File: src/rtl/wam_pkg.sv
// rtl/wam_pkg.sv - shared state encoding and constants for the mole-field controller
package wam_pkg;
  typedef enum logic [1:0] {IDLE, PLAY, OVER} state_t;

  localparam logic [15:0] LFSR_SEED = 16'hACE1;
  // Taps for x^16+x^14+x^13+x^11+1 in right-shifting Fibonacci form.
  localparam logic [15:0] LFSR_TAPS = 16'h002D;
  localparam logic [3:0]  BCD_MAX   = 4'd9;
endpackage

File: src/rtl/wam_lfsr.sv
// rtl/wam_lfsr.sv - free-running 16-bit Fibonacci LFSR, shifts every cycle
module wam_lfsr
  import wam_pkg::*;
(
  input  logic        clk_19,
  input  logic        clr_n,
  output logic [15:0] q
);
  logic [15:0] q_q, q_d;

  always_comb begin
    q_d = {^(q_q & LFSR_TAPS), q_q[15:1]};
  end

  always_ff @(posedge clk_19 or negedge clr_n) begin
    if (!clr_n) q_q <= LFSR_SEED;
    else        q_q <= q_d;
  end

  assign q = q_q;
endmodule

File: src/rtl/wam_mol.sv
// rtl/wam_mol.sv - mole spawn/age/hit logic with BCD score; WAM_MISS_PENALTY_EN enables score penalties
module wam_mol
  import wam_pkg::*;
#(
  parameter int HOLES      = 8,
  parameter int HW         = 3,
  parameter int GAME_TICKS = 240
) (
  input  logic             clk_19,
  input  logic             clr_n,
  input  logic             tick,
  input  logic             start,
  input  logic [3:0]       age,
  input  logic [7:0]       rto,
  input  logic [HOLES-1:0] tch,
  output logic [HOLES-1:0] mole,
  output logic [3:0]       scr_lo,
  output logic [3:0]       scr_hi,
  output logic             cout0,
  output logic             hit,
  output logic             miss,
  output logic             run
);
  state_t           state_q, state_d;
  logic [15:0]      lfsr;
  logic [HOLES-1:0] mole_q, mole_d, hole_nxt, expire, cand, hit_oh;
  logic [3:0]       life_q [HOLES];
  logic [3:0]       life_d [HOLES];
  logic [3:0]       life_nxt [HOLES];
  logic [7:0]       tcnt_q, tcnt_d;
  logic [3:0]       lo_q, lo_d, hi_q, hi_d;
  logic             cout0_q, cout0_d, hit_q, hit_d, miss_q, miss_d, run_q, run_d;
  logic             playing, spawn_ok, last_tick;
  logic [HW-1:0]    target;
  logic [3:0]       age_eff;
  logic             unused_bits;

  wam_lfsr u_lfsr (
    .clk_19 (clk_19),
    .clr_n  (clr_n),
    .q      (lfsr)
  );

  assign playing   = (state_q == PLAY);
  assign cand      = playing ? (tch & mole_q) : '0;
  // Isolate the lowest set bit: only one hit is honoured per cycle.
  assign hit_oh    = cand & (~cand + HOLES'(1));
  assign spawn_ok  = playing && tick && (lfsr[6:0] < rto[6:0]);
  assign target    = lfsr[HW+7:8];
  assign age_eff   = (age == 4'd0) ? 4'd1 : age;
  assign last_tick = playing && tick && (tcnt_q == 8'(GAME_TICKS - 1));
  assign unused_bits = ^{rto[7], lfsr[15:HW+8], lfsr[7]};

  for (genvar i = 0; i < HOLES; i++) begin : g_hole
    logic       up_n;
    logic       exp_n;
    logic [3:0] life_n;

    always_comb begin
      up_n   = mole_q[i];
      life_n = life_q[i];
      exp_n  = 1'b0;
      if (mole_q[i]) begin
        if (hit_oh[i]) begin
          up_n   = 1'b0;
          life_n = 4'd0;
        end else if (playing && tick) begin
          if (life_q[i] == 4'd1) begin
            up_n   = 1'b0;
            life_n = 4'd0;
            exp_n  = 1'b1;
          end else begin
            life_n = life_q[i] - 4'd1;
          end
        end
      end else if (spawn_ok && (target == HW'(i))) begin
        up_n   = 1'b1;
        life_n = age_eff;
      end
    end

    assign hole_nxt[i] = up_n;
    assign expire[i]   = exp_n;
    assign life_nxt[i] = life_n;
  end

  always_comb begin
    state_d = state_q;
    mole_d  = mole_q;
    life_d  = life_q;
    tcnt_d  = tcnt_q;
    lo_d    = lo_q;
    hi_d    = hi_q;
    cout0_d = 1'b0;
    hit_d   = 1'b0;
    miss_d  = 1'b0;
    case (state_q)
      IDLE, OVER: begin
        if (start) begin
          state_d = PLAY;
          tcnt_d  = 8'd0;
          lo_d    = 4'd0;
          hi_d    = 4'd0;
        end
      end
      PLAY: begin
        mole_d = hole_nxt;
        life_d = life_nxt;
        hit_d  = |hit_oh;
        miss_d = |expire;
        if (tick) tcnt_d = tcnt_q + 8'd1;
        if (|hit_oh) begin
          if (lo_q == BCD_MAX) begin
            lo_d    = 4'd0;
            cout0_d = 1'b1;
            hi_d    = (hi_q == BCD_MAX) ? 4'd0 : hi_q + 4'd1;
          end else begin
            lo_d = lo_q + 4'd1;
          end
        end
`ifdef WAM_MISS_PENALTY_EN
        else if ((|tch) || (|expire)) begin
          if (lo_q != 4'd0) begin
            lo_d = lo_q - 4'd1;
          end else if (hi_q != 4'd0) begin
            lo_d = BCD_MAX;
            hi_d = hi_q - 4'd1;
          end
        end
`endif
        if (last_tick) begin
          state_d = OVER;
          mole_d  = '0;
          for (int k = 0; k < HOLES; k++) life_d[k] = 4'd0;
        end
      end
      default: state_d = IDLE;
    endcase
    run_d = (state_d == PLAY);
  end

  always_ff @(posedge clk_19 or negedge clr_n) begin
    if (!clr_n) begin
      state_q <= IDLE;
      mole_q  <= '0;
      for (int k = 0; k < HOLES; k++) life_q[k] <= 4'd0;
      tcnt_q  <= 8'd0;
      lo_q    <= 4'd0;
      hi_q    <= 4'd0;
      cout0_q <= 1'b0;
      hit_q   <= 1'b0;
      miss_q  <= 1'b0;
      run_q   <= 1'b0;
    end else begin
      state_q <= state_d;
      mole_q  <= mole_d;
      life_q  <= life_d;
      tcnt_q  <= tcnt_d;
      lo_q    <= lo_d;
      hi_q    <= hi_d;
      cout0_q <= cout0_d;
      hit_q   <= hit_d;
      miss_q  <= miss_d;
      run_q   <= run_d;
    end
  end

  assign mole   = mole_q;
  assign scr_lo = lo_q;
  assign scr_hi = hi_q;
  assign cout0  = cout0_q;
  assign hit    = hit_q;
  assign miss   = miss_q;
  assign run    = run_q;
endmodule
File: config.mk
export PLATFORM = ihp-sg13g2
export DESIGN_NAME = wam_mol
export DESIGN_NICKNAME = d
export VERILOG_FILES = /design/src/rtl/wam_pkg.sv /design/src/rtl/wam_lfsr.sv /design/src/rtl/wam_mol.sv
export SDC_FILE = /design/constraint.sdc
export NUM_CORES = 1
export LEC_CHECK = 0
export BUFFER_PORTS_ARGS = -buffer_cell sg13g2_buf_4
export CAP_MARGIN = 20
export CORE_MARGIN = 20
export CORE_UTILIZATION = 60
export CTS_CLUSTER_DIAMETER = 40
export CTS_CLUSTER_SIZE = 8
export DETAILED_ROUTE_END_ITERATION = 10
export GPL_TIMING_DRIVEN = 0
export HOLD_SLACK_MARGIN = 0.1
export PLACE_DENSITY_LB_ADDON = 0.3
export SLEW_MARGIN = 15
export SYNTH_ARGS = -nofsm -noshare
export SYNTH_HDL_FRONTEND = slang
export SYNTH_SLANG_ARGS = --single-unit
File: constraint.sdc
create_clock -name clk_19 -period 3.26 [get_ports clk_19]
set_input_delay 0.978 -clock clk_19 [delete_from_list [all_inputs] [get_ports clk_19]]
set_output_delay 0.978 -clock clk_19 [all_outputs]
set_load 0.01 [all_outputs]
### After elaboration in Yosys (flattened, before gate mapping)

Index checks and enable logic that the tools add are counted.

* $add $sub $neg: 12
* multiply operators: 0
* divide/modulo/power cells: 0
* magnitude comparators: 1
* eq/ne operators: 33
* shifts and indexed selects: 0
* multiplexer cells: 135
* bitwise logic cells: 3
* reduce and logical (&&, ||, !) cells: 38

Operators with widths (count)
* $mux W4: 47
* $mux W1: 77
* $eq A4 B1 Y1 const B: 8
* $mux W32: 1
* $mux W8: 4
* $ne A4 B1 Y1 const B: 8
* $sub A4 B1 Y4 const B: 8
* $reduce_and A3 Y1: 10
* $reduce_bool A3 Y1: 8
* $add A8 B1 Y8 const B: 2
* $and A8 B8 Y8: 2
* $pmux W4 S2: 2
* $pmux W8 S2: 1
* $reduce_or A8 Y1: 2
* $reduce_xor A16 Y1: 1
* $eq A3 B3 Y1 const B: 4
* $logic_and A1 B1 Y1: 11
* $add A4 B1 Y4 const B: 2
* $eq A4 B4 Y1 const B: 2
* $eq A8 B8 Y1 const B: 1
* $not A8 Y8: 1
* $lt A7 B7 Y1: 1
* $eq A3 B2 Y1 const B: 2
* $eq A2 B1 Y1 const B: 2
* other kinds (12): 15

* register bits after elaboration: 78
* latch bits: 0
* bits in writable memories: 0
* bits in read-only memories: 0
* output and inout bits: 20
* memories: 0

### Longest topological paths before layout

Gate-level depths: netlist (run 1).

* depth after elaboration: 9
* gate-level depth with buffers: 10
* depth with buffers taken out: 6

### Hierarchy

From an unflattened synthesis (run 1), not the netlist that was laid out.

* cell total of the unflattened synthesis: 641
* area, all modules: 9140.0 um^2

Modules (own cells, without submodules)
* wam_mol: times used 1, cells an instance 595, area an instance 8138.5 um^2
* wam_lfsr: times used 1, cells an instance 46, area an instance 1001.5 um^2

### Worst setup path before layout (run 1)

No wires, ideal clock.

* path kind: input to register
* from: input port tch[2]
* to: register life_q[7] (netlist bit)
* arrival: 1875 ps
* slack: 1257 ps
* cell stages on the path: 8
* buffers on the path: 2
* path through: a22oi_1 -> buf_2 -> nand4_1 -> o21ai_1 -> buf_4 -> o21ai_1 -> a21o_2 -> o21ai_1

* word-level cells in the longest chain between the ends: 8
* elaborated cells between the ends (all ways): 10

Ends and longest elaborated chain
* start: declaration: line wam_mol.sv:15 `input logic [HOLES-1:0] tch,`
* $and A8 B8 Y8 *: line wam_mol.sv:45 `assign cand = playing ? (tch & mole_q) : '0;`
* $mux W8 *: line wam_mol.sv:45
* $not A8 Y8 *: line wam_mol.sv:47 `assign hit_oh = cand & (~cand + HOLES'(1));`
* $add A8 B1 Y8 *: line wam_mol.sv:47
* $and A8 B8 Y8 *: line wam_mol.sv:47
* $mux W4: line wam_mol.sv:64 `if (hit_oh[i]) begin`
* $mux W4: line wam_mol.sv:63 `if (mole_q[i]) begin`
* $mux W32: line wam_mol.sv:131 `if (last_tick) begin`
* end signal: assignment: line wam_mol.sv:157 `life_q <= life_d;`
* end: declaration: line wam_mol.sv:27 `logic [3:0] life_q [HOLES];`

Mark *: on every way between the ends. The rest lies on a longest branch, timed or not.
A chain may end at the register's enable or synchronous reset.

### Worst setup path in the final report (run 1)

* from: input port tick
* to: register life_q[4] (netlist bit)

* word-level cells in the longest chain between the ends: 5
* elaborated cells between the ends (all ways): 8

Ends and longest elaborated chain
* start: declaration: line wam_mol.sv:11 `input logic tick,`
* $logic_and A1 B1 Y1 *: line wam_mol.sv:48, wam_mol.sv:51, wam_mol.sv:67
* $logic_and A1 B1 Y1: line wam_mol.sv:48 `assign spawn_ok = playing && tick && (lfsr[6:0] < rto[6:0]);`
* $logic_and A1 B1 Y1: line wam_mol.sv:76 `end else if (spawn_ok && (target == HW'(i))) begin`
* $reduce_bool A3 Y1 (no source line)
* $reduce_and A3 Y1 (no source line)

Marked as above.

==> flow_summary.yaml, run 1 <==
placement:
  place_inst: 695
  dpl_worst_slack_ps: 446
  dp_hpwl_mm: 16.0
  gp_congestion: 0.498
  port_buffers: 38
  placed_area_mm2: 0.00972
floorplan:
  rows: 31
  ios: 44
  core_area_mm2: 0.0142
  tap_cells: 0
  die_w_um: 162
  initial_utilization_pct: 62.5
  die_y_um: 162
  dieArea_mm2: 0.0262
grt:
  grt_pass1_wl_mm: 32.9
  grt_pass1_vias: 4928
  gr-total-overflow: 0
  grt_usage_pct: 11.1
  antenna_found_initial: 0
  grt_max_degree: 17
detailed_routing:
  ant_nets: 0
  metal3_length_mm: 9.19
  drc: 0
  wl_per_cell_um: 29.5
  wl_metal4_mm: 2.08
  vias: 5231
  metal2_length_mm: 9.72
  vias_per_cell: 7.32
  wirelength_mm: 21.1
  initialDrtViolationCount: 449
  drtPass1Iterations: 4
sta:
  drv_fanout: 1
  hold_viol_final: 0
  slew_headroom_pct: 82.3
  setup_slack_ps: 691
  finalSetupViolCount: 0
  fmax_mhz: 389
  clock_skew_ps: 10.7
  tightest_slew_ps: 443
  holdWs_ps: 201
  finalSetupTns_ps: 0
  finalMaxSlewViolations: 0
  period_share_pct: 78.8
  period_minus_slack_ps: 2570
  rsz0062_at_grt: "false"
power:
  power.density_mw_per_mm2: 304
  ir_worst_vdd_mv: 4.53
  finalPower_mw: 3.08
  seqPwrFrac_pct: 56.7
  clockPowerShare_pct: 20.5
  power_frac_comb_pct: 22.8
  p_leak_nw: 320
  sw_frac_of_total_pct: 25.5
  netSwitchingPower_uw: 785
  internal-power_mw: 2.29
critical_path:
  cp_max_fo: 8
  crit_required_ps: 3480
  critPathLaunchType: "input port"
  ff2ff_path_depth: 10
  critPathMaxStageDelay_ps: 260
  cpMaxStageDelayCell: "buf_1"
  arrival_ps: 2790
  path_cells: "buf_4, buf_1, nand3b_1, buf_2, buf_1, or4_1, buf_4, buf_1, buf_1, buf_1, nand4_1, o21ai_1"
  endpoint_kind: "flip-flop"
  path_class: "input port to flip-flop"
  path_buf_inv: 8
  crit_path_frequent_cell: "buf_1"
  path_depth: 12
  crit_family: "buffers and inverters"
logic_synthesis:
  synth_top_area_cell: "dfrbpq_1"
  synth_nets: 642
  yosys.cell_types.count: 33
  syn_area_mm2: 0.00889
  ys_seq_elements: 77
  synth.top_cell.area_share_pct: 42.4
  syn_inst: 618
  synth_area_leaders: "dfrbpq_1 (42%), o21ai_1 (9.4%), a21oi_1 (4.9%)"
  synth_warnings: 1
  ys_seq_area_share_pct: 42.4
  avgSynthCellArea_um2: 14.4
status:
  status: "finished with violations"
  violations: "max-fanout violations"
cells_and_area:
  area_growth_syn_to_layout_pct: 14.0
  fin_area_mm2: 0.0101
  nNetsFinal: 738
  final_core_util_pct: 71.2
  drive_gt1_share_pct: 10.8
  final_cells: 715
  diodes: 0
clock_network:
  cts_sinks: 77
  cts_resized: 0
  clock_path_buffers: 2
  clk_latency_ps: 340
  tritoncts: "done"
  cts_hold_buf: 0
  cts_buffers: 17
  path_clk_slew_ps: 40
  cts-root-buf: "buf_4"
  post_cts.repair.setup_buffers: 0
  htreeDepth: 4
worst_hold_path:
  holdCritPathClass: "flip-flop to flip-flop"
  whs_path_depth: 0
flow_run:
  cap_violations: 0
-- registers in the layout (all words and copies together) (netlist names) --
signal,cells
u_lfsr.q,16
life_q,32
scr_hi,4
tcnt_q,8
mole,8
state_q,1
miss,1
scr_lo,4
run,1
cout0,1
hit,1
-- layout make-up --
class                      instances  area, um^2
inverter                          36         196
fill                             674        4100
clock buffer                      17         392
clock inverter                     3        16.3
multi-input combinational        456        4450
timing repair buffer              77         835
buffer                            49         475
sequential                        77        3770
-- per-layer routing --
metal | vias up | global-route usage (%) | share of wire, %
Metal5 | - | 0 | 0.37
Metal4 | 14 | 0.803 | 9.9
Metal3 | 380 | 16.8 | 44
Metal2 | 2405 | 28.0 | 46
Metal1 | 2432 | - | -
-- layout by cell type (no fill, tap or decap) --
cell type	count
nand2_1	46
o21ai_1	92
a221oi_1	10
dfrbpq_1	77
nand3_1	14
a21oi_1	48
nor3_1	28
nor4_2	1
nand4_1	7
and2_1	23
buf_8	18
xnor2_1	8
a21o_2	1
or3_1	2
nand3b_1	2
buf_4	43
or4_1	2
buf_16	1
and3_1	8
inv_1	39
nand2b_1	20
nor2_1	43
buf_2	11
or2_1	10
and4_1	6
nor3_2	1
a21o_1	25
buf_1	70
mux2_1	9
nor4_1	8
nor2b_2	1
nor2b_1	10
a22oi_1	31
-- cells in the mapped netlist (all sizes together) --
master and n:
o21ai 92, dfrbpq 77, buf 49, a21oi 48
nand2 46, nor2 43, inv 36, a22oi 31
nor3 29, a21o 26, and2 23, nand2b 20
nand3 14, nor2b 11, a221oi 10, or2 10
mux2 9, nor4 9, and3 8, xnor2 8
nand4 7, and4 6, nand3b 2, or3 2
or4 2
-- worst register-to-register path: stages, from the launching register on --
cell and delay [ps]:
dfrbpq_1 220, nand3b_1 100, buf_2 100, buf_1 200, or4_1 140, buf_4 100, buf_1 200, buf_1 190
buf_1 260, nand4_1 220, o21ai_1 70
-- logic make-up after synthesis --
| family | after synthesis | synth area share [%] |
|---|---|---|
| AO/OA/AOI/OAI | 207 | 23.4 |
| buffers and inverters | 85 | 7.55 |
| flip-flops | 77 | 42.4 |
| XOR/XNOR | 8 | 1.31 |
| AND/OR/NAND/NOR | 232 | 23.4 |
| multiplexers | 9 | 1.84 |
-- power by group through the flow --
| stage | clock [mW] | sequential [mW] | combinational (mW) |
|---|---|---|---|
| after floorplan | 0 | 1.72 | 0.472 |
| after global placement | 0 | 1.74 | 0.633 |
| after detailed placement | 0 | 1.75 | 0.682 |
| after CTS | 0.636 | 1.74 | 0.688 |
| after global routing | 0.674 | 1.77 | 0.767 |
| final | 0.631 | 1.75 | 0.703 |
-- path summary, 6_finish.rpt --
kind                              from           to  slack [ps]
min                        u_lfsr.q[7]  u_lfsr.q[6]         200
min reg2reg                u_lfsr.q[7]  u_lfsr.q[6]         200
min in group asynchronous        clr_n    scr_hi[3]        1140
max in group asynchronous        clr_n      mole[1]        1690
max                               tick    life_q[4]         690
max reg2reg                 state_q[1]    life_q[4]        1320
No activity file was read; power rests on OpenSTA's default activity.
==> run 2, diff against run 1 <==
- ABC_AREA: not set -> 1
- CORE_UTILIZATION: 60 -> 54
- clock period: 3.26 -> 2.1 ns (I/O delays scaled with it)
==> run 2 against run 1 <==
Effect of this change: the run still ends with max-fanout violations unresolved; setup slack got worse by 510 ps; combinational power increased to 2.5 times the previous value; synthesized cell count down 3.2%; via count shrank 20%; clock skew decreased by 5.2 ps; flip-flop and latch count unchanged; first-iteration DRC count fell by 43%; critical path depth is 4 higher.
==> flow_summary.yaml, run 2 <==
placement:
  gp_congestion: 0.486
  placed_area_mm2: 0.00900
  port_buffers: 41
  dpl_worst_slack_ps: -46.1
  place_inst: 660
  dp_hpwl_mm: 12.1
logic_synthesis:
  yosys.cell_count.top_type: "nand2_1"
  synth.top_cell.area_share_pct: 45.7
  synth_compound_area_share_pct: 6.62
  synth_simple_gate_area_share_pct: 36.7
  synthXorXnorAreaFrac_pct: 4.22
  synth_nets: 622
  ys_seq_area_share_pct: 45.7
  avgSynthCellArea_um2: 13.8
  synth_top_area_cell: "dfrbpq_1"
  ys_seq_elements: 77
  synth_comb_area_leader: "simple AND/OR/NAND/NOR gates"
  synth.area.mux_share_pct: 0.220
  synth_area_leaders: "dfrbpq_1 (46%), nand2_1 (15%), nand3_1 (5.4%)"
  synthFlopType: "dfrbpq_1"
  syn_inst: 598
  syn_area_mm2: 0.00825
  synth_warnings: 1
  yosys.cell_types.count: 32
  synth_common_cells: "nand2_1 (167), dfrbpq_1 (77), inv_1 (66)"
critical_path:
  crit_path_frequent_cell: "nand2_2"
  crit_start: "run"
  cp_max_fo: 8
  endpoint_kind: "flip-flop"
  crit_required_ps: 2320
  path_class: "flip-flop to flip-flop"
  reg2reg_from: "run"
  arrival_ps: 2140
  critPathMaxStageDelay_ps: 200
  path_cells: "nand2_2, buf_8, buf_2, inv_8, buf_1, nand2_2, nor2_2, nand2_2, inv_2, buf_8, buf_2, nor2_2, nand2_2, nand2_2, nand2_1, nand2_1"
  cpMaxStageDelayCell: "dfrbpq_1"
  critPathLaunchType: "flip-flop"
floorplan:
  die_w_um: 164
  dieArea_mm2: 0.0268
  rows: 31
  initial_utilization_pct: 57.1
  core_area_mm2: 0.0145
  tap_cells: 0
  ios: 44
  die_y_um: 164
detailed_routing:
  drc: 0
  wl_per_cell_um: 22.8
  metal3_length_mm: 6.51
  vias: 4194
  ant_nets: 0
  initialDrtViolationCount: 255
  drtPass1Iterations: 4
  wirelength_mm: 15.6
  metal2_length_mm: 8.03
  vias_per_cell: 6.14
  wl_metal4_um: 979
worst_hold_path:
  holdCritPathClass: "flip-flop to flip-flop"
  hold_start: "u_lfsr.q[7]"
clock_network:
  cts-root-buf: "buf_4"
  tritoncts: "done"
  clock_path_buffers: 2
  cts_hold_buf: 0
  path_clk_slew_ps: 40
  htreeDepth: 4
  cts_sinks: 77
  cts_buffers: 17
  clk_latency_ps: 340
cells_and_area:
  drive_gt1_share_pct: 16.8
  final_cells: 683
  area_growth_syn_to_layout_pct: 14.3
  diodes: 0
  regMostFlops: "life_q"
  final_cell_mix: "nand2_1 (167), dfrbpq_1 (77), inv_1 (69)"
  filler_cell_count: 724
  layout_commonest_cell: "nand2_1"
  fin_area_mm2: 0.00943
  nNetsFinal: 706
  largest_reg_flops: 32
sta:
  clock_skew_ps: 5.45
  rsz0062_at_grt: "false"
  tightest_slew_ps: 316
  setup_slack_ps: 185
  period_share_pct: 91.2
  slew_headroom_pct: 87.4
  period_minus_slack_ps: 1910
  finalSetupViolCount: 0
  drv_fanout: 1
  finalSetupTns_ps: 0
  fmax_mhz: 522
  finalMaxSlewViolations: 0
  hold_viol_final: 0
grt:
  grt_max_degree: 17
  grt_usage_pct: 8.15
  antenna_found_initial: 0
  gr-total-overflow: 0
  grt_pass1_vias: 4127
  grt_pass1_wl_mm: 25.0
power:
  finalPower_mw: 5.62
  ir_worst_vdd_mv: 11.6
  power.density_mw_per_mm2: 596
  p_leak_nw: 374
flow_run:
  cap_violations: 0
status:
  status: "finished with violations"
  violations: "max-fanout violations"
==> run 2: cell types whose count changed after synthesis, moves of 30 or more <==
cell	before	now
o21ai_1	92	36
nand2_1	46	167
inv_1	36	66
a21oi_1	48	15
nand3_1	14	49
==> run 2: what timing repair did <==
item                       CTS  global route
pin swaps                    0             1
setup endpoints to repair   21            22
resized for setup            1             2
setup buffers                0             3
cloned                       0             0
==> run 2: final cells by class <==
| cell class | count | area (um^2) | area share (%) |
|---|---|---|---|
| Inverter | 73 | 425 | 4.50 |
| Timing Repair Buffer | 65 | 775 | 8.21 |
| Clock inverter | 3 | 16.3 | 0.173 |
| Buffer | 10 | 116 | 1.23 |
| Multi-Input combinational cell | 438 | 3940 | 41.7 |
| Sequential cell | 77 | 3770 | 40.0 |
| Clock buffer | 17 | 392 | 4.15 |
==> run 2: power by group <==
group / internal (mW) / switching, mW
Combinational: 0.749 / 1.02
Sequential: 2.62 / 0.263
Clock: 0.579 / 0.394
==> run 2: cells by family after synthesis <==
kind of cell              after synthesis
muxes                                   1
DFF                                    77
and+or+nand+nor                       355
xor gates and xnor gates               24
AOI/OAI and AO/OA                      58
buffers and inverters                  83
==> run 2: worst max-delay path: cells and delay by family (launching register included) <==
family | cells | cell delay [ps]
simple gates | 9 | 820
buf+inv | 7 | 760
flops | 1 | 200
==> run 2: worst paths after layout <==
check,to,slack [ps],depth (start not counted)
worst min-delay path,u_lfsr.q[6],200,0
worst max-delay path,life_q[10],190,16
worst min register to register,u_lfsr.q[6],200,0
worst max register to register,life_q[10],190,16
max in group asynchronous,life_q[14],860,4
min in group asynchronous,mole[0],690,2
==> run 2: through the flow <==
stage          hold WS [ps]  utilization [%]
4_1_cts                 200             65.1
3_5_place_dp            189             62.2
5_1_grt                 205             65.3
6_report                198             65.3
2_1_floorplan           184                -
3_3_place_gp            187             61.2
==> run 2: layer usage <==
layer	global-route usage [%]	vias up	share of wire [%]
Metal5	0	-	0.29
Metal1	-	2163	-
Metal4	0.394	6	6.3
Metal2	20.8	1866	52
Metal3	12.4	159	42
